File: src/rtl/fifo_wr_arbiter_if.sv
// Producer-side handshake and FIFO write-port bundle for fifo_wr_arbiter.
// slave  = arbiter view, master = producers plus FIFO (or a testbench).
interface fifo_wr_arbiter_if #(
    parameter int NUM_REQ = 4,
    parameter int DW      = 8
);
    localparam int GW = (NUM_REQ > 1) ? $clog2(NUM_REQ) : 1;

    logic [NUM_REQ-1:0]    req_valid;
    logic [NUM_REQ*DW-1:0] req_data;
    logic [NUM_REQ-1:0]    req_ready;
    logic                  fifo_wr;
    logic [DW-1:0]         fifo_din;
    logic                  fifo_full;
    logic [GW-1:0]         grant_id;
    logic                  busy;

    modport slave (
        input  req_valid, req_data, fifo_full,
        output req_ready, fifo_wr, fifo_din, grant_id, busy
    );

    modport master (
        output req_valid, req_data, fifo_full,
        input  req_ready, fifo_wr, fifo_din, grant_id, busy
    );
endinterface

File: src/rtl/fifo_wr_arbiter.sv
// Round-robin write arbiter: NUM_REQ valid/ready producers share one FIFO
// write port. A winner keeps the port for up to BURST_LEN beats; each new
// grant costs one IDLE arbitration cycle. Backpressure comes only from
// fifo_full, there is no local occupancy tracking and no data buffering.
//
// state | meaning
// IDLE  | no beats; pick next valid producer after last_owner
// BURST | owner's beats pass straight through to the FIFO
module fifo_wr_arbiter #(
    parameter int NUM_REQ   = 4,
    parameter int DW        = 8,
    parameter int BURST_LEN = 4
) (
    input logic               clk,
    input logic               rst,
    fifo_wr_arbiter_if.slave  bus
);
    localparam int GW = (NUM_REQ > 1) ? $clog2(NUM_REQ) : 1;
    localparam int CW = $clog2(BURST_LEN) + 1;

    typedef enum logic {IDLE, BURST} state_t;

    state_t          state_q, state_d;
    logic [GW-1:0]   owner_q, owner_d;
    logic [GW-1:0]   last_q, last_d;
    logic [CW-1:0]   cnt_q, cnt_d;

    logic [GW-1:0]      pick;
    logic               pick_vld;
    logic [GW-1:0]      cand;
    logic               own_valid;
    logic [DW-1:0]      own_data;
    logic [NUM_REQ-1:0] ready_c;
    logic               wr_c;
    logic [DW-1:0]      din_c;

    // Round-robin search starting one past the last owner, wrapping to 0.
    always_comb begin
        pick     = '0;
        pick_vld = 1'b0;
        cand     = '0;
        for (int k = 1; k <= NUM_REQ; k++) begin
            cand = GW'((int'(last_q) + k) % NUM_REQ);
            if (!pick_vld && bus.req_valid[cand]) begin
                pick     = cand;
                pick_vld = 1'b1;
            end
        end
    end

    // Select the current owner's valid and data with constant indices.
    always_comb begin
        own_valid = 1'b0;
        own_data  = '0;
        for (int i = 0; i < NUM_REQ; i++) begin
            if (owner_q == GW'(i)) begin
                own_valid = bus.req_valid[i];
                own_data  = bus.req_data[i*DW +: DW];
            end
        end
    end

    // Next-state and handshake outputs.
    always_comb begin
        state_d = state_q;
        owner_d = owner_q;
        last_d  = last_q;
        cnt_d   = cnt_q;
        ready_c = '0;
        wr_c    = 1'b0;
        din_c   = '0;
        unique case (state_q)
            IDLE: begin
                if (pick_vld) begin
                    owner_d = pick;
                    last_d  = pick;
                    cnt_d   = '0;
                    state_d = BURST;
                end
            end
            BURST: begin
                ready_c[owner_q] = !bus.fifo_full;
                din_c            = own_data;
                if (!own_valid) begin
                    // Owner went quiet: give the port up without a beat.
                    state_d = IDLE;
                end else if (!bus.fifo_full) begin
                    wr_c  = 1'b1;
                    cnt_d = cnt_q + CW'(1);
                    if (cnt_q == CW'(BURST_LEN - 1)) begin
                        state_d = IDLE;
                    end
                end
            end
            default: state_d = IDLE;
        endcase
    end

    // State and ownership registers; reset restarts priority at index 0.
    always_ff @(posedge clk) begin
        if (rst) begin
            state_q <= IDLE;
            owner_q <= '0;
            last_q  <= GW'(NUM_REQ - 1);
            cnt_q   <= '0;
        end else begin
            state_q <= state_d;
            owner_q <= owner_d;
            last_q  <= last_d;
            cnt_q   <= cnt_d;
        end
    end

    // Reset must suppress strobes even in the cycle the state is still BURST.
    assign bus.req_ready = rst ? '0 : ready_c;
    assign bus.fifo_wr   = wr_c & ~rst;
    assign bus.fifo_din  = din_c;
    assign bus.grant_id  = owner_q;
    assign bus.busy      = (state_q == BURST);
endmodule
File: src/flat_wrapper.sv
// flat-port wrapper written by rule: the top's interface ports become plain ports
module fifo_wr_arbiter_flat 
#(
    parameter int NUM_REQ   = 4,
    parameter int DW        = 8,
    parameter int BURST_LEN = 4
)
  (clk, rst, bus_req_valid, bus_req_data, bus_fifo_full, bus_req_ready, bus_fifo_wr, bus_fifo_din, bus_grant_id, bus_busy);
  fifo_wr_arbiter_if #(.NUM_REQ(NUM_REQ), .DW(DW)) bus_i ();
  input logic clk;
  input logic rst;
  input wire logic [$bits(bus_i.req_valid)-1:0] bus_req_valid;
  input wire logic [$bits(bus_i.req_data)-1:0] bus_req_data;
  input wire logic [$bits(bus_i.fifo_full)-1:0] bus_fifo_full;
  output wire logic [$bits(bus_i.req_ready)-1:0] bus_req_ready;
  output wire logic [$bits(bus_i.fifo_wr)-1:0] bus_fifo_wr;
  output wire logic [$bits(bus_i.fifo_din)-1:0] bus_fifo_din;
  output wire logic [$bits(bus_i.grant_id)-1:0] bus_grant_id;
  output wire logic [$bits(bus_i.busy)-1:0] bus_busy;
  assign bus_i.req_valid = bus_req_valid;
  assign bus_i.req_data = bus_req_data;
  assign bus_i.fifo_full = bus_fifo_full;
  assign bus_req_ready = bus_i.req_ready;
  assign bus_fifo_wr = bus_i.fifo_wr;
  assign bus_fifo_din = bus_i.fifo_din;
  assign bus_grant_id = bus_i.grant_id;
  assign bus_busy = bus_i.busy;
  fifo_wr_arbiter #(.NUM_REQ(NUM_REQ), .DW(DW), .BURST_LEN(BURST_LEN)) u_core (.clk(clk), .rst(rst), .bus(bus_i));
endmodule
File: config.mk
export PLATFORM = asap7
export DESIGN_NAME = fifo_wr_arbiter_flat
export DESIGN_NICKNAME = d
export VERILOG_FILES = /design/src/rtl/fifo_wr_arbiter_if.sv /design/src/rtl/fifo_wr_arbiter.sv /design/src/flat_wrapper.sv
export SDC_FILE = /design/constraint.sdc
export NUM_CORES = 1
export LEC_CHECK = 0
export BUFFER_PORTS_ARGS = -buffer_cell BUFx2_ASAP7_75t_R
export CAP_MARGIN = 10
export CORE_MARGIN = 1
export CORE_UTILIZATION = 51
export CORNER = BC
export DETAILED_ROUTE_END_ITERATION = 6
export PLACE_DENSITY = 0.92
export SLEW_MARGIN = 20
export SYNTH_ARGS = -nofsm -noshare
export SYNTH_HDL_FRONTEND = slang
export SYNTH_SLANG_ARGS = --single-unit
export TNS_END_PERCENT = 100
File: constraint.sdc
# times in ps, capacitances in fF
create_clock -name clk -period 250 [get_ports clk]
set_input_delay 25 -clock clk [delete_from_list [all_inputs] [get_ports clk]]
set_output_delay 25 -clock clk [all_outputs]
set_load 2 [all_outputs]
==> results of run 1 <==
[per-layer routing]
| metal | vias to the layer above | track usage [%] | wire length (um) |
|---|---|---|---|
| M7 | - | 0 | 0 |
| M6 | 0 | 0 | 0 |
| M5 | 0 | 4.734 | 29 |
| M4 | 38 | 2.681 | 38 |
| M3 | 99 | 17.76 | 174 |
| M2 | 672 | 15.71 | 110 |
| M1 | 547 | - | - |
[state kept, by name, indices dropped and copies added (netlist names)]
signal,cells
u_core.bus.busy,1
u_core.bus.grant_id,2
u_core.cnt_q,3
u_core.last_q,2
[logic make-up after synthesis]
kind of cell / after synthesis / synth area share [%]
buf+inv: 20 / 10.74
compound gates: 44 / 38.34
flops: 8 / 16.36
simple gates: 52 / 34.56
[synth_stat cells (2+ instances only)]
cell type	n	share of area, %
BUFx2	5	2.6
AOI211x1	3	3.7
AND4x2	2	1.6
AO21x1	18	11
AO221x1	2	2.0
AND3x1	2	1.2
OAI22x1	3	3.1
INVx2	2	0.82
INVx1	8	2.5
BUFx3	2	1.2
NOR2x1	4	2.5
DFFHQNx1	8	16
OR2x2	10	6.1
AO211x2	3	4.9
AND2x2	20	12
AND3x2	2	1.4
OA211x2	9	7.4
OR4x1	3	2.1
AOI21x1	2	1.6
AND4x1	2	1.4
[through the flow]
step | std cells | worst slack, ps | hold WS, ps | power [W] | area [um2]
2_1_floorplan | 124 | 78.59 | 35.98 | 0.0001859 | 14.26
3_3_place_gp | 208 | 44.47 | 43.42 | 0.0002105 | 18.41
3_5_place_dp | 208 | 39.87 | 44.34 | 0.0002128 | 18.41
4_1_cts | 211 | 7.395 | 13.62 | 0.0002452 | 18.63
5_1_grt | 211 | 5.646 | 13.65 | 0.0002535 | 18.65
6_report | 211 | 12.55 | 14.05 | 0.0002456 | 18.65
[critical path, stage by stage (launching register included)]
cell,delay [ps]
DFFHQNx1,56
INVx3,31
AOI211x1,30
OR4x1,36
NOR2x1,9
BUFx2,16
[where the power goes]
part / switching [W] / leakage, nW / total (W) / internal (W)
clock network: 0.0000173 / 0.130 / 0.0000334 / 0.0000161
registers: 0.00000992 / 1.25 / 0.0000671 / 0.0000571
logic: 0.0000691 / 10.0 / 0.000145 / 0.0000760
total: 0.0000963 / 11.4 / 0.000246 / 0.000149
[path summary, 6_finish.rpt]
path	start	slack [ps]	endpoint	cells after the start
max	u_core.bus.grant_id[0]	13	bus_fifo_wr	5
min	rst	14	u_core.cnt_q[0]	2
max reg2reg	u_core.bus.grant_id[0]	70	u_core.cnt_q[0]	4
min reg2reg	u_core.cnt_q[2]	46	u_core.cnt_q[2]	3
[cell type report]
cell class,count,share of cell area (%)
multi-input combinational,96,55.75
timing repair buffer,56,22.05
inverter,10,2.580
clock buffer,3,1.173
sequential,8,12.51
tap,38,5.942
[repair_timing]
item / in CTS / in global routing
gates resized for setup: 0 / 1
setup buffers: 0 / 0
setup endpoints to repair: 0 / 1
==> flow_summary.json, run 1 <==
{
  "wirelength_um": 353,
  "start_util_pct": 53.06,
  "syn_area_per_cell_um2": 0.1150,
  "gr-total-overflow": 0,
  "nNetsFinal": 214,
  "dp_hpwl_um": 296.9,
  "cts_buffers": 3,
  "multi_input_area_um2": 10.40,
  "dieWidth_um": 7.287,
  "gp_congestion": 0.4885,
  "path_class": "reg -> out",
  "min_path_type": "in -> reg",
  "status": "finished clean",
  "final_common_cell": "BUFx2",
  "worstPathArrival_ps": 212,
  "drt-pass1-iter-count": 2,
  "cts.sinks": 8,
  "synth.distinct_cells": 34,
  "fin_setup_tns_ps": 0,
  "insertion_delay_ps": 28,
  "max_slew_margin_pct": 81.51,
  "hold_buffers": 0,
  "root_buffer": "BUFx2",
  "crit_fanout": 23,
  "synth-seq-cells": 8,
  "syn-num-nets": 163,
  "clk_pin_slew_ps": 12,
  "area.sequential_um2": 2.333,
  "setup-violations-final": 0,
  "cts_max_level": 1,
  "critPathLaunchType": "register",
  "die_h_um": 7.287,
  "tightest_slew_ps": 59.18,
  "syn_inst": 124,
  "via_count": 1356,
  "p_leak_nw": 11.42,
  "final_util_pct": 69.40,
  "nFillCells": 173,
  "grt_pass1_wl_um": 571,
  "portBuffers": 54,
  "cp.required_ps": 225,
  "row_count": 19,
  "drive_above_1_share_pct": 64.16,
  "avgViaCountPerCell": 6.427,
  "power_density_nw_per_um2": 13170,
  "period_minus_slack_ps": 237.4,
  "cts_tree": "built",
  "ys_seq_area_share_pct": 16.36,
  "synth-main-ff-cell": "DFFHQNx1",
  "yosys_warnings": 1,
  "grtUsageTotal_pct": 8.373,
  "syn_to_final_growth_pct": 30.78,
  "clockBufferDepth": 2,
  "wl_per_cell_um": 1.673,
  "crit_path_end_kind": "primary output",
  "antenna_cells": 0,
  "period_share_pct": 94.98,
  "worst_clock_skew_ps": 1.587,
  "final_cell_mix": "57 x BUFx2, 20 x AND2x2, 18 x AO21x1",
  "synth.cell_area_um2": 14.26,
  "finalMaxSlewViolations": 0,
  "core_region_area_um2": 26.87,
  "peakVddDrop_uv": 7475,
  "ant_nets": 0,
  "fmax_mhz": 4211,
  "hold_viol": 0,
  "dieArea_um2": 53.10,
  "drv_cap": 0,
  "drtIter0Drc": 51,
  "synthArstFlopShare_pct": 0,
  "grt_pass1_vias": 1391,
  "ios": 55,
  "grt_setup_unrepaired": "no",
  "drc_errors": 0,
  "grt_start_max_net_pins": 24
}
Power figures use the tool's default switching activity.
==> inputs of run 2 (changes only) <==
--- a/config.mk
+++ b/config.mk
@@ -8,10 +8,11 @@
 export BUFFER_PORTS_ARGS = -buffer_cell BUFx2_ASAP7_75t_R
 export CAP_MARGIN = 10
 export CORE_MARGIN = 1
-export CORE_UTILIZATION = 51
+export CORE_UTILIZATION = 45
 export CORNER = BC
 export DETAILED_ROUTE_END_ITERATION = 6
-export PLACE_DENSITY = 0.92
+export PLACE_DENSITY = 0.84
+export RECOVER_POWER = 25
 export SLEW_MARGIN = 20
 export SYNTH_ARGS = -nofsm -noshare
 export SYNTH_HDL_FRONTEND = slang
==> run 2 against run 1 <==
Compared with the run above:
- fmax rose by 7.8%
- sequential cell count did not move
- cell count rose by 0.95%
- setup slack improved by 17 ps
- sequential share of layout area barely moved
- cell area barely moved
- combinational power barely moved
- routed wire length fell by 4.0%
- register-to-register slack improved by 11 ps
- critical endpoint unchanged
==> flow_summary.json, run 2 (synthesis results as in run 1) <==
{
  "status": "finished clean",
  "drc_errors": 0,
  "clk_pin_slew_ps": 12,
  "tightest_slew_ps": 62.80,
  "grt_pass1_vias": 1386,
  "path_cells": "BUFx3 > AND2x2 > AOI211x1 > OR4x1 > NOR2x1 > BUFx2",
  "worstPathArrival_ps": 195,
  "syn_to_final_growth_pct": 30.68,
  "min_path_type": "in -> reg",
  "drtIter0Drc": 43,
  "dp_hpwl_um": 285.4,
  "setup-violations-final": 0,
  "hold-worst-slack_ps": 13.91,
  "grt_start_max_net_pins": 24,
  "final_cell_mix": "57 x BUFx2, 20 x AND2x2, 18 x AO21x1",
  "max_slew_margin_pct": 80.38,
  "clockBufferDepth": 2,
  "peakVddDrop_uv": 6074,
  "ios": 55,
  "wl_m3_um": 158,
  "period_share_pct": 88.14,
  "row_count": 20,
  "postCtsSetupBuffers": 0,
  "dieArea_um2": 58.20,
  "drv_cap": 0,
  "root_buffer": "BUFx2",
  "core_region_area_um2": 30.03,
  "drive_above_1_share_pct": 63.58,
  "r2r_slack_ps": 80,
  "critPathLaunchType": "register",
  "fin_setup_tns_ps": 0,
  "wl_m2_um": 117,
  "final_common_cell": "BUFx2",
  "finalMaxSlewViolations": 0,
  "largest_reg_flops": 3,
  "via_count": 1309,
  "crit_family": "simple AND/OR/NAND/NOR gates",
  "die_h_um": 7.629,
  "avgViaCountPerCell": 6.146,
  "hold_buffers": 0,
  "grt_pass1_wl_um": 563,
  "antenna_cells": 0,
  "critPathMaxStageDelay_ps": 42,
  "cts_tree": "built",
  "portBuffers": 54,
  "wl_m4_um": 26,
  "ant_nets": 0,
  "grtUsageTotal_pct": 7.360,
  "cts_resized": 0,
  "wl_per_cell_um": 1.592,
  "wirelength_um": 339,
  "p_total_w": 0.0002425,
  "cp_slowest_cell": "DFFHQNx1",
  "power_density_nw_per_um2": 13020,
  "hold_viol": 0,
  "pre_cts_slack_ps": 62.33,
  "fmax_mhz": 4538,
  "fin_ws_ps": 29.65,
  "gr-total-overflow": 0,
  "cts.sinks": 8,
  "grt_setup_unrepaired": "no",
  "p_leak_nw": 11.35,
  "dieWidth_um": 7.629,
  "crit_path_end_kind": "primary output",
  "path_class": "reg -> out",
  "crit_fanout": 21,
  "final_util_pct": 62.04,
  "cts_buffers": 3,
  "cts_max_level": 1,
  "drt-pass1-iter-count": 2,
  "insertion_delay_ps": 27,
  "largest-register": "u_core.cnt_q",
  "crit_buf_inv": 2,
  "cp.required_ps": 225,
  "nNetsFinal": 214,
  "gp_congestion": 0.4908,
  "start_util_pct": 47.47,
  "period_minus_slack_ps": 220.4,
  "worst_clock_skew_ps": 1.143
}
run 2: through the flow:
stage / cells / cell area, um2
after floorplan: 124 / 14.26
after global placement: 210 / 18.47
after detailed placement: 210 / 18.47
after CTS: 213 / 18.69
after global routing: 213 / 18.63
final: 213 / 18.63
run 2: worst paths after layout:
check / startpoint / endpoint / cells after the start
max: u_core.bus.grant_id[0] / bus_fifo_wr / 6
min reg2reg: u_core.cnt_q[2] / u_core.cnt_q[2] / 3
max reg2reg: u_core.bus.grant_id[0] / u_core.cnt_q[1] / 5
min: rst / u_core.cnt_q[0] / 2
run 2: final cells by class:
cell class              count  area [um2]
well taps                  40       1.166
multi-input cells          96       10.34
inverters                  10      0.4666
repair buffers             56       4.112
flip-flops and latches      8       2.333
fillers                   166       11.40
clock buffers               3      0.2187
run 2: per-layer routing:
metal	track usage (%)	share of wire (%)
M5	4.690	11
M4	2.898	7.7
M3	13.70	47
M2	15.08	35
M7	0	0
M6	0	0
run 2: report_power, final:
group           total, W  internal (W)  leakage, nW  switching (W)
sequential     0.0000646     0.0000572         1.25     0.00000743
combinational   0.000145     0.0000753         9.97      0.0000700
clock          0.0000326     0.0000161        0.130      0.0000165
total           0.000243      0.000149         11.3      0.0000939
